===== config.mk =====
export PLATFORM = asap7
export DESIGN_NAME = nr_div_seq_ctrl
export DESIGN_NICKNAME = d
export VERILOG_FILES = /design/src/rtl/nr_div_pkg.sv /design/src/rtl/nr_div_step.sv /design/src/rtl/nr_div_seq_ctrl.sv
export SDC_FILE = /design/constraint.sdc
export NUM_CORES = 1
export LEC_CHECK = 0
export BUFFER_PORTS_ARGS = -buffer_cell BUFx2_ASAP7_75t_R
export CAP_MARGIN = 40
export CELL_PAD_IN_SITES_DETAIL_PLACEMENT = 1
export CELL_PAD_IN_SITES_GLOBAL_PLACEMENT = 1
export CORE_MARGIN = 0.75
export CORE_UTILIZATION = 48
export CORNER = TC
export DETAILED_ROUTE_END_ITERATION = 12
export PLACE_DENSITY = 0.84
export RECOVER_POWER = 100
export SYNTH_ARGS = -nofsm -noshare
export SYNTH_HDL_FRONTEND = slang
export SYNTH_HIERARCHICAL = 1
export SYNTH_MINIMUM_KEEP_SIZE = 0
export SYNTH_SLANG_ARGS = --single-unit
export TNS_END_PERCENT = 50

===== constraint.sdc =====
# times in ps, capacitances in fF
create_clock -name clk -period 910 [get_ports clk]
set_clock_uncertainty 15 [all_clocks]
set_input_delay 45.5 -clock clk [delete_from_list [all_inputs] [get_ports clk]]
set_output_delay 45.5 -clock clk [all_outputs]
set_load 2 [all_outputs]

===== src/rtl/nr_div_pkg.sv =====
// Shared state encoding and width helpers for the sequential non-restoring divider.
// Used by nr_div_step and nr_div_seq_ctrl.
package nr_div_pkg;

  typedef enum logic [1:0] {
    IDLE = 2'd0,
    ITER = 2'd1,
    FIX  = 2'd2,
    DONE = 2'd3
  } nr_state_t;

  function automatic int dvw_of(input int nx);
    return nx - 1;
  endfunction

  // One extra bit over the dividend so the partial remainder can go negative.
  function automatic int pw_of(input int nx);
    return 2 * nx - 1;
  endfunction

  function automatic int cw_of(input int nx);
    return (nx > 1) ? $clog2(nx) : 1;
  endfunction

endpackage


===== src/rtl/nr_div_step.sv =====
// One non-restoring add/subtract stage: P -/+ (D << k) depending on the sign of P.
// Purely combinational; the sequencer reuses this single instance every iteration.
module nr_div_step
  import nr_div_pkg::*;
#(
  parameter int NX = 3
) (
  input  logic signed [pw_of(NX)-1:0]  p,
  input  logic        [dvw_of(NX)-1:0] d,
  input  logic        [cw_of(NX)-1:0]  k,
  input  logic                         sign,
  output logic signed [pw_of(NX)-1:0]  p_next,
  output logic                         q_bit
);

  localparam int DVW = dvw_of(NX);
  localparam int PW  = pw_of(NX);

  logic signed [PW-1:0] d_sh;

  // Divisor is zero-extended before the shift so the shifted value stays positive.
  assign d_sh   = {{(PW-DVW){1'b0}}, d} << k;
  assign p_next = sign ? (p + d_sh) : (p - d_sh);
  assign q_bit  = ~p_next[PW-1];

endmodule


===== src/rtl/nr_div_seq_ctrl.sv =====
// Sequential non-restoring unsigned divider with start/done handshake (NX iterations + fix-up).
// Optional macro NRDIV_EARLY_OVF_EN: flag overflow at accept and finish immediately.
module nr_div_seq_ctrl
  import nr_div_pkg::*;
#(
  parameter int NX = 3
) (
  input  logic                          clk,
  input  logic                          rst,
  input  logic                          start,
  input  logic [2*dvw_of(NX)-1:0]       dividend,
  input  logic [dvw_of(NX)-1:0]         divisor,
  output logic                          busy,
  output logic                          done,
  output logic [NX-1:0]                 quo,
  output logic [dvw_of(NX)-1:0]         rem,
  output logic                          err
);

  localparam int DVW = dvw_of(NX);
  localparam int PW  = pw_of(NX);
  localparam int CW  = cw_of(NX);

  nr_state_t            state_reg, state_next;
  logic [DVW-1:0]       d_reg;
  logic signed [PW-1:0] p_reg;
  logic [CW-1:0]        cnt_reg;
  logic [NX-1:0]        quo_reg;
  logic [DVW-1:0]       rem_reg;
  logic                 err_reg;

  logic [CW-1:0]        step_k;
  logic signed [PW-1:0] step_p;
  logic                 step_q;
  logic signed [PW-1:0] fix_p;
  logic [NX-1:0]        k_hot;
  logic                 div_zero;
  logic                 accept_err;

  assign div_zero = (divisor == '0);

`ifdef NRDIV_EARLY_OVF_EN
  logic div_ovf;
  assign div_ovf    = {1'b0, dividend} >= ({{NX{1'b0}}, divisor} << NX);
  assign accept_err = div_zero | div_ovf;
`else
  assign accept_err = div_zero;
`endif

  // FIX reuses the step with k=0; it is only taken when P is negative, i.e. P + D.
  assign step_k = (state_reg == FIX) ? '0 : cnt_reg;
  assign fix_p  = p_reg[PW-1] ? step_p : p_reg;

  nr_div_step #(
    .NX(NX)
  ) u_step (
    .p     (p_reg),
    .d     (d_reg),
    .k     (step_k),
    .sign  (p_reg[PW-1]),
    .p_next(step_p),
    .q_bit (step_q)
  );

  genvar gi;
  generate
    for (gi = 0; gi < NX; gi++) begin : g_khot
      assign k_hot[gi] = (cnt_reg == CW'(gi));
    end
  endgenerate

  always_ff @(posedge clk) begin
    if (rst) begin
      state_reg <= IDLE;
    end else begin
      state_reg <= state_next;
    end
  end

  always_comb begin
    state_next = state_reg;
    case (state_reg)
      IDLE: begin
        if (start) begin
`ifdef NRDIV_EARLY_OVF_EN
          state_next = accept_err ? DONE : ITER;
`else
          state_next = ITER;
`endif
        end
      end
      ITER:    if (cnt_reg == '0) state_next = FIX;
      FIX:     state_next = DONE;
      DONE:    state_next = IDLE;
      default: state_next = IDLE;
    endcase
  end

  always_ff @(posedge clk) begin
    if (rst) begin
      d_reg   <= '0;
      p_reg   <= '0;
      cnt_reg <= '0;
      quo_reg <= '0;
      rem_reg <= '0;
      err_reg <= 1'b0;
    end else begin
      case (state_reg)
        IDLE: begin
          if (start) begin
            d_reg   <= divisor;
            p_reg   <= {1'b0, dividend};
            cnt_reg <= CW'(NX - 1);
            quo_reg <= '0;
            err_reg <= accept_err;
`ifdef NRDIV_EARLY_OVF_EN
            if (accept_err) begin
              quo_reg <= '1;
              rem_reg <= '0;
            end
`endif
          end
        end
        ITER: begin
          p_reg   <= step_p;
          // quo was cleared on accept, so OR-ing in the current bit is enough.
          quo_reg <= quo_reg | (k_hot & {NX{step_q}});
          if (cnt_reg != '0) begin
            cnt_reg <= cnt_reg - CW'(1);
          end
        end
        FIX: begin
          p_reg   <= fix_p;
          rem_reg <= fix_p[DVW-1:0];
        end
        default: ;
      endcase
    end
  end

  assign busy = (state_reg != IDLE);
  assign done = (state_reg == DONE);
  assign quo  = quo_reg;
  assign rem  = rem_reg;
  assign err  = err_reg;

endmodule

==> reports/metrics.cfg, run 1 <==
[timing]
maxSlewViolCount = 0
max_slew_margin_pct = 66.2
period_share_pct = 56.4
fmax_ghz = 1.95
period_needed_ps = 513
finalHoldViolCount = 0
tightest_slew_ps = 108
setup_ws_ps = 397
finalSetupTns_ps = 0
rsz0062_at_grt = false
finalSetupViolations = 0

[routing]
m2_length_um = 139
wl_m3_um = 186
ant_nets = 0
routedWlPerCell_um = 1.64
vias = 1350
drt-initial-drc-count = 16
via_per_inst = 6.34
m4_length_um = 21
routed_wirelength_um = 349
dr.pass1.iters = 3
route.detailed.drc = 0

[layout]
largest_register_ffs = 5
drive_gt1_share_pct = 39.6
diodes = 0
final_nets = 181
area_delta_synth_final_pct = 12.3
fill_cells = 292

[critical_path]
crit_end = p_reg[3]
critPathCaptureType = register
cp-start-kind = register
arrival_ps = 530
cp_data_required_time_ps = 927
critPathTopFamily = compound AO/OA/AOI/OAI gates
crit_fanout = 12
crit_path_cell_trace = INVx1 > NAND2x1 > AND2x2 > INVx1 > AO21x1 > AO21x1 > FAx1 > FAx1 > XOR2x2 > XNOR2x2 > OAI22x1 > AO22x1 > AOI211x1
r2r-end = p_reg[3]
crit_buf_inv = 2
cp.depth = 13
critical_path_class = register to register
critPathLaunch = state_reg[1]
rrSetupSlack_ps = 397
cp_slowest_cell = DFFHQNx1
r2r_cells = 13
r2r_start = state_reg[1]
slowest_delay_ps = 100

[die]
ios = 17
initial_utilization_pct = 50.1
fp.dieH_um = 7.65
die_x_um = 7.65
rows = 22
core_area_sq_um = 36.2
die-area_sq_um = 58.5

[power_and_ir_drop]
peakVddDrop_mv = 1.02
p_leak_nw = 16.7
power_density_mw_per_mm2 = 3830

[synthesis]
syn_avg_cell_area_sq_um = 0.119
synth_cells = 153
synth_nets = 164
synth_seq_cells = 17
synth_area_sq_um = 18.2
ys_seq_area_share_pct = 27.3
yosys.cell_types.count = 33
synth_warnings = 33

[run_status]
status = completed

[clocking]
clock_latency_ps = 45
clkTransAtPathRegs_ps = 31
htree_levels = 1
post-cts-setup-buffers = 0
tritoncts = done
cts_root_buffer = BUFx2
ctsHoldBuffers = 0
cts-buffers-inserted = 3
cts.sinks = 17
post_cts_resized = 0
clk_path_buf_depth = 2

[placed_design]
gp_congestion = 0.482
port_buffers = 16
dpl.hpwl_um = 286
pre_cts_ws_ps = 407

[global_route]
grt_max_degree = 13
gr-usage-all-layers_pct = 7.91
grt_pass1_vias = 1273
overflow = 0
grt_first_pass_wirelength_um = 581

[job]
cap_violations = 0

[min_path]
hp-class = primary input to register

## final cells by class
class	instances	area [sq um]	area share (%)
flip-flops and latches	17	4.96	24.3
clock buffers	4	0.292	1.43
repair buffers	16	1.17	5.72
inverters	30	1.33	6.51
well taps	44	1.28	6.29
multi-input cells	102	11.4	55.7
## logic make-up after synthesis
| family | Yosys count | synth area share (%) |
|---|---|---|
| and+or+nand+nor | 51 | 26.6 |
| buffers and inverters | 34 | 9.80 |
| xor gates and xnor gates | 6 | 5.46 |
| adders and majority gates | 4 | 3.69 |
| DFF | 17 | 27.3 |
| AOI/OAI and AO/OA | 41 | 27.1 |
## through the flow
stage	hold WS (ps)	util [%]	cell area (sq um)	instances	power, mW
2_1_floorplan	41.5	-	18.2	153	0.0634
3_3_place_gp	44.0	55.6	20.2	209	0.0671
3_5_place_dp	43.0	55.6	20.2	209	0.0677
4_1_cts	1.93	56.4	20.5	213	0.0784
5_1_grt	0.643	56.2	20.4	213	0.0812
6_report	1.71	56.2	20.4	213	0.0781
## worst register-to-register path: stages (launching register included)
cell	delay [ps]
DFFHQNx1	100
INVx1	49
NAND2x1	33
AND2x2	39
INVx1	19
AO21x1	26
AO21x1	24
FAx1	39
FAx1	33
XOR2x2	42
XNOR2x2	26
OAI22x1	11
AO22x1	30
AOI211x1	15
## worst min path at each step
stage,from,endpoint,slack [ps],depth (start not counted)
6_report,rst,err,2,2
5_1_grt,rst,p_reg[4],0.6,2
4_1_cts,rst,p_reg[4],2,2
3_5_place_dp,p_reg[2],p_reg[2],43,1
3_3_place_gp,p_reg[3],p_reg[3],44,1
2_1_floorplan,p_reg[2],p_reg[2],41,1
## where the power goes
group	switching, mW	total [mW]	internal [mW]
sequential	0.00289	0.0292	0.0263
combinational	0.0196	0.0374	0.0178
clock	0.00707	0.0116	0.00449
total	0.0295	0.0781	0.0486
## metal layers
layer	up-vias	global-route usage, %	share of wire, %
M1	538	-	-
M2	757	16.9	40
M3	49	17.4	53
M4	6	2.51	6.0
M5	0	1.14	0.57
M6	0	0	0
M7	-	0	0
## placed cells by master (no fill, tap or decap), drive strengths merged
cell    synthesis  routed
NAND3           1       1
OA31            2       2
XNOR2           3       3
AO21            8       8
FA              2       2
DFFHQN         17      17
AND4            4       4
NAND2          12      12
AND3            3       3
XOR2            3       3
AO221           2       2
AOI21           4       4
MAJ             2       2
OAI22           2       2
AND5            1       1
OA21            7       7
OR2             7       7
OA211          11      11
INV            30      30
NOR2            6       6
AND2           11      11
OR3             5       5
OR4             1       1
AOI211          2       2
AO22            3       3
BUF             4      20
## Yosys cell counts (all sizes together)
| cell | count | share of area (%) |
|---|---|---|
| AOI211 | 2 | 1.9 |
| OA31 | 2 | 2.4 |
| AOI21 | 4 | 2.6 |
| OAI22 | 2 | 1.6 |
| BUF | 4 | 2.4 |
| XOR2 | 3 | 2.7 |
| NOR2 | 6 | 3.2 |
| AND5 | 1 | 0.64 |
| XNOR2 | 3 | 2.7 |
| FA | 2 | 2.2 |
| OA211 | 11 | 7.1 |
| MAJ | 2 | 1.4 |
| AND2 | 11 | 5.9 |
| NAND3 | 1 | 0.88 |
| AO221 | 2 | 1.6 |
| AND4 | 4 | 2.2 |
| OA21 | 7 | 3.9 |
| AO22 | 3 | 2.2 |
| NAND2 | 12 | 5.8 |
| AO21 | 8 | 3.9 |
| OR3 | 5 | 2.5 |
| AND3 | 3 | 1.4 |
| INV | 30 | 7.4 |
| OR2 | 7 | 3.4 |
| DFFHQN | 17 | 27 |
| OR4 | 1 | 0.56 |
Note: power is estimated with default switching activity, not from simulation.
==> run 2, diff against run 1 <==
- CORE_UTILIZATION: 48 -> 41
- PLACE_DENSITY: 0.84 -> 0.77
- clock period: 910 -> 467 ps (I/O delays scaled with it)
==> run 2 against run 1 <==
Worst setup slack worse by 370 ps. Sequential share of layout area is 1.0 points lower. Fmax is 16% higher. Register-to-register slack worse by 370 ps. Largest cell class unchanged. Largest power group unchanged.
==> reports/metrics.cfg, run 2 (synthesized netlist as in run 1, its figures left out) <==
[layout]
drive_gt1_share_pct = 42.9
post-route-util_pct = 49.4
final_common_cell = INVx1
most-common-layout-cells = INVx1, BUFx2, DFFHQNx1
largest_register_ffs = 5
final_nets = 189
diodes = 0
area_delta_synth_final_pct = 17.1
fill_cells = 326

[critical_path]
r2r_cells = 12
r2r-end = p_reg[3]
crit_path_cell_trace = INVx1 > NAND2x1 > AND2x2 > OR3x1 > OR2x2 > FAx1 > FAx1 > XOR2x2 > XNOR2x2 > OAI22x1 > AO22x1 > AOI211x1
critPathCaptureType = register
cp_slowest_cell = DFFHQNx1
crit_fanout = 7
arrival_ps = 457
crit_top_cell = FAx1
rrSetupSlack_ps = 27
crit_end = p_reg[3]
r2r_start = state_reg[1]
critPathLaunch = state_reg[1]
critical_path_class = register to register
cp_data_required_time_ps = 484
slowest_delay_ps = 58
cp-start-kind = register

[clocking]
clock_latency_ps = 46
clkTransAtPathRegs_ps = 34
clk_path_buf_depth = 2
cts.sinks = 17
htree_levels = 1
cts-buffers-inserted = 3
post_cts_resized = 0
tritoncts = done
cts_root_buffer = BUFx2

[routing]
ant_nets = 0
route.detailed.drc = 0
vias = 1343
dr.pass1.iters = 2
routed_wirelength_um = 359
drt-initial-drc-count = 24
via_per_inst = 5.97
routedWlPerCell_um = 1.60

[die]
ios = 17
fp.dieH_um = 8.15
die-area_sq_um = 66.5
die_x_um = 8.15
rows = 24
initial_utilization_pct = 42.2
core_area_sq_um = 43.0

[power_and_ir_drop]
switching_power_mw = 0.0592
seqPwrFrac_pct = 33.7
power_density_mw_per_mm2 = 7630
p_int_mw = 0.103
p_leak_nw = 17.8
peakVddDrop_mv = 1.31
swShare_pct = 36.5
comb_power_share_pct = 47.5
power_frac_clock_pct = 18.8

[placed_design]
port_buffers = 16
pre_cts_ws_ps = 29.0
gp_congestion = 0.512
dpl.hpwl_um = 292

[timing]
finalHoldViolCount = 0
finalSetupTns_ps = 0
period_needed_ps = 440
setup_ws_ps = 26.7
rsz0062_at_grt = false
max_slew_margin_pct = 78.4
finalSetupViolations = 0
tightest_slew_ps = 69.1
maxSlewViolCount = 0
fmax_ghz = 2.27
period_share_pct = 94.3

[global_route]
grt_max_degree = 13
grt_first_pass_wirelength_um = 601
gr-usage-all-layers_pct = 7.01
grt_pass1_vias = 1380
overflow = 0

[job]
cap_violations = 0

[min_path]
hp-class = primary input to register

[run_status]
status = completed

-- run 2: cell types whose count changed in the layout (fill, tap and decap cells not counted) --
cell,change
INVx2,+1
BUFx2,+5
INVx1,-1
BUFx10,+1
BUFx3,+2
-- run 2: layout make-up --
type	instances	area (sq um)	share of cell area, %
repair buffers	24	1.78	8.37
flip-flops and latches	17	4.96	23.3
clock buffers	4	0.423	1.99
multi-input cells	102	11.4	53.4
inverters	30	1.34	6.31
well taps	48	1.40	6.58
-- run 2: metal layers --
| metal | track usage [%] | wire, um |
|---|---|---|
| M3 | 15.8 | 190 |
| M2 | 14.5 | 147 |
| M5 | 1.44 | 5 |
| M7 | 0 | 0 |
| M6 | 0 | 0 |
| M4 | 1.74 | 16 |
-- run 2: critical path, delay by kind of cell (launching register included) --
kind	cells	cell delay (ps)
AOI/OAI and AO/OA	3	58
xor gates and xnor gates	2	67
and+or+nand+nor	4	126
adders and majority gates	2	71
DFF	1	58
buffers and inverters	1	30
-- run 2: power by group through the flow --
stage	clock network [mW]	logic, mW	registers [mW]
floorplan	0	0.0673	0.0563
global placement	0	0.0757	0.0565
detailed placement	0	0.0769	0.0567
CTS	0.0307	0.0779	0.0547
global route	0.0317	0.0811	0.0550
finish	0.0305	0.0770	0.0547
-- run 2: what timing repair did --
item | CTS | global route
hold buffers | 5 | 0
endpoints found under the hold margin | 7 | 0
setup buffers | 0 | 0
-- run 2: stage by stage --
stage / instances / power (mW) / hold slack (ps) / cell area (sq um)
floorplan: 153 / 0.124 / 20.2 / 18.2
global placement: 216 / 0.132 / 32.3 / 20.5
detailed placement: 216 / 0.134 / 32.7 / 20.5
CTS: 225 / 0.163 / 4.92 / 21.3
global route: 225 / 0.168 / 5.88 / 21.3
finish: 225 / 0.162 / 4.51 / 21.3
-- run 2: worst min path at each step --
| stage | startpoint | endpoint | slack [ps] | depth (start not counted) |
|---|---|---|---|---|
| 4_1_cts | dividend[3] | p_reg[3] | 5 | 4 |
| 3_3_place_gp | rst | p_reg[4] | 32 | 2 |
| 5_1_grt | dividend[2] | p_reg[2] | 6 | 4 |
| 3_5_place_dp | rst | err | 33 | 2 |
| 2_1_floorplan | divisor[0] | err | 20 | 2 |
| 6_report | dividend[3] | p_reg[3] | 5 | 4 |
==> run 3, diff against run 2 <==
- CELL_PAD_IN_SITES_GLOBAL_PLACEMENT: 1 -> 2
- CORE_UTILIZATION: 41 -> 37
- PLACE_DENSITY: 0.77 -> 0.8
- clock period: 467 -> 440 ps (I/O delays scaled with it)
==> run 3 against run 2 <==
Power up 3.3%. Worst setup slack worse by 10 ps. Wire length up 9.7%. Register-to-register slack worse by 10 ps. Clock power down 20%. Critical path depth up 1. Sequential cell count unchanged. First-iteration DRC count up 13%. Core utilization down 3.1 points. Non-clock buffer count up 7. Combinational power up 12%.
==> reports/metrics.cfg, run 3 (synthesized netlist as in run 1, its figures left out) <==
[routing]
via_per_inst = 5.97
drt-initial-drc-count = 27
dr.pass1.iters = 4
routed_wirelength_um = 394
route.detailed.drc = 0
routedWlPerCell_um = 1.68
vias = 1398
ant_nets = 0

[layout]
most-common-layout-cells = INVx1, BUFx2, DFFHQNx1
final_nets = 196
stdcell_count = 234
area_delta_synth_final_pct = 19.9
drive_gt1_share_pct = 45.1
diodes = 0
largest_register_ffs = 5

[timing]
period_share_pct = 96.3
finalSetupViolations = 0
maxSlewViolCount = 0
finalSetupTns_ps = 0
finalHoldViolCount = 0
rsz0062_at_grt = false
max_slew_margin_pct = 77.9
fmax_ghz = 2.36
hold_ws_ps = 4.86
tightest_slew_ps = 70.7
period_needed_ps = 424

[clocking]
post-cts-setup-buffers = 0
cts.sinks = 17
cts_root_buffer = BUFx2
cts-buffers-inserted = 3
clk_path_buf_depth = 2
clock_latency_ps = 45
post_cts_resized = 0
clkTransAtPathRegs_ps = 31
tritoncts = done
htree_levels = 1

[placed_design]
dpl.hpwl_um = 322
dp.cells = 223
port_buffers = 16
gp_congestion = 0.534

[min_path]
hp-class = primary input to register

[global_route]
grt_first_pass_wirelength_um = 643
grt_max_degree = 13
gr-usage-all-layers_pct = 7.33
grt_pass1_vias = 1372
overflow = 0

[die]
rows = 25
initial_utilization_pct = 38.6
fp.dieH_um = 8.50
core_area_sq_um = 47.0
ios = 17
die-area_sq_um = 72.3
die_x_um = 8.50

[power_and_ir_drop]
peakVddDrop_mv = 1.51
switching_power_mw = 0.0635
swShare_pct = 37.9
p_leak_nw = 18.5
power_density_mw_per_mm2 = 7700
power.total_mw = 0.168
p_int_mw = 0.104
seqPwrFrac_pct = 34.1
comb_power_share_pct = 51.4
power_frac_clock_pct = 14.5

[critical_path]
critPathCaptureType = register
crit_buf_inv = 2
cp_slowest_cell = DFFHQNx1
critical_path_class = register to register
cp-start-kind = register
arrival_ps = 440
critPathTopFamily = compound AO/OA/AOI/OAI gates
crit_path_cell_trace = INVx1 > NAND2x1 > AND2x2 > INVx2 > AO21x1 > AO21x1 > FAx1 > FAx1 > XOR2x2 > XNOR2x2 > OAI22x1 > AO22x1 > AOI211x1
crit_fanout = 7
cp_data_required_time_ps = 457
slowest_delay_ps = 59

[run_status]
status = completed

[job]
cap_violations = 0

## run 3: cell types whose count changed in the layout (fill, tap and decap cells not counted)
cell	delta
BUFx3	+5
BUFx10	-1
BUFx2	+3
## run 3: tightest hold or removal path: cells and delay by family
kind                   cells  cell delay [ps]
AO/OA/AOI/OAI              3               44
buffers and inverters      1               16
## run 3: final timing paths
check,start,end,slack (ps),cells after the start
worst max-delay path,state_reg[1],p_reg[3],16,13
worst max register to register,state_reg[1],p_reg[3],16,13
worst min register to register,p_reg[2],p_reg[2],44,1
worst min-delay path,dividend[3],p_reg[3],5,4
## run 3: layout make-up
type / instances / area, sq um
fillers: 342 / 25.3
repair buffers: 31 / 2.36
well taps: 50 / 1.46
inverters: 30 / 1.34
clock buffers: 4 / 0.292
flip-flops and latches: 17 / 4.96
multi-input cells: 102 / 11.4
## run 3: through the flow
stage / util [%] / instance area (sq um) / setup WS [ps]
finish: 46.3 / 21.8 / 16.4
global route: 46.3 / 21.8 / 1.01
CTS: 46.4 / 21.8 / 16.5
detailed placement: 44.7 / 21.0 / 19.7
global placement: 44.7 / 21.0 / 30.6
floorplan: - / 18.2 / 11.2
## run 3: layer usage
metal / share of wire, % / track usage (%) / vias up / routed length, um
M1: - / - / 567 / -
M5: 1.5 / 1.13 / 0 / 6
M3: 53 / 16.5 / 35 / 210
M4: 5.1 / 2.27 / 9 / 20
M6: 0 / 0 / 0 / 0
M2: 40 / 15.1 / 787 / 156
M7: 0 / 0 / - / 0
## run 3: timing repair
action                                  in CTS  in global routing
hold endpoints to repair                     7                  0
hold buffers                                 7                  0
endpoints found under the setup margin       0                  0
## run 3: power by group through the flow
stage	clock network, mW	registers (mW)	logic [mW]
floorplan	0	0.0598	0.0714
global placement	0	0.0592	0.0839
detailed placement	0	0.0593	0.0856
CTS	0.0246	0.0572	0.0871
global route	0.0259	0.0576	0.0907
finish	0.0243	0.0572	0.0861
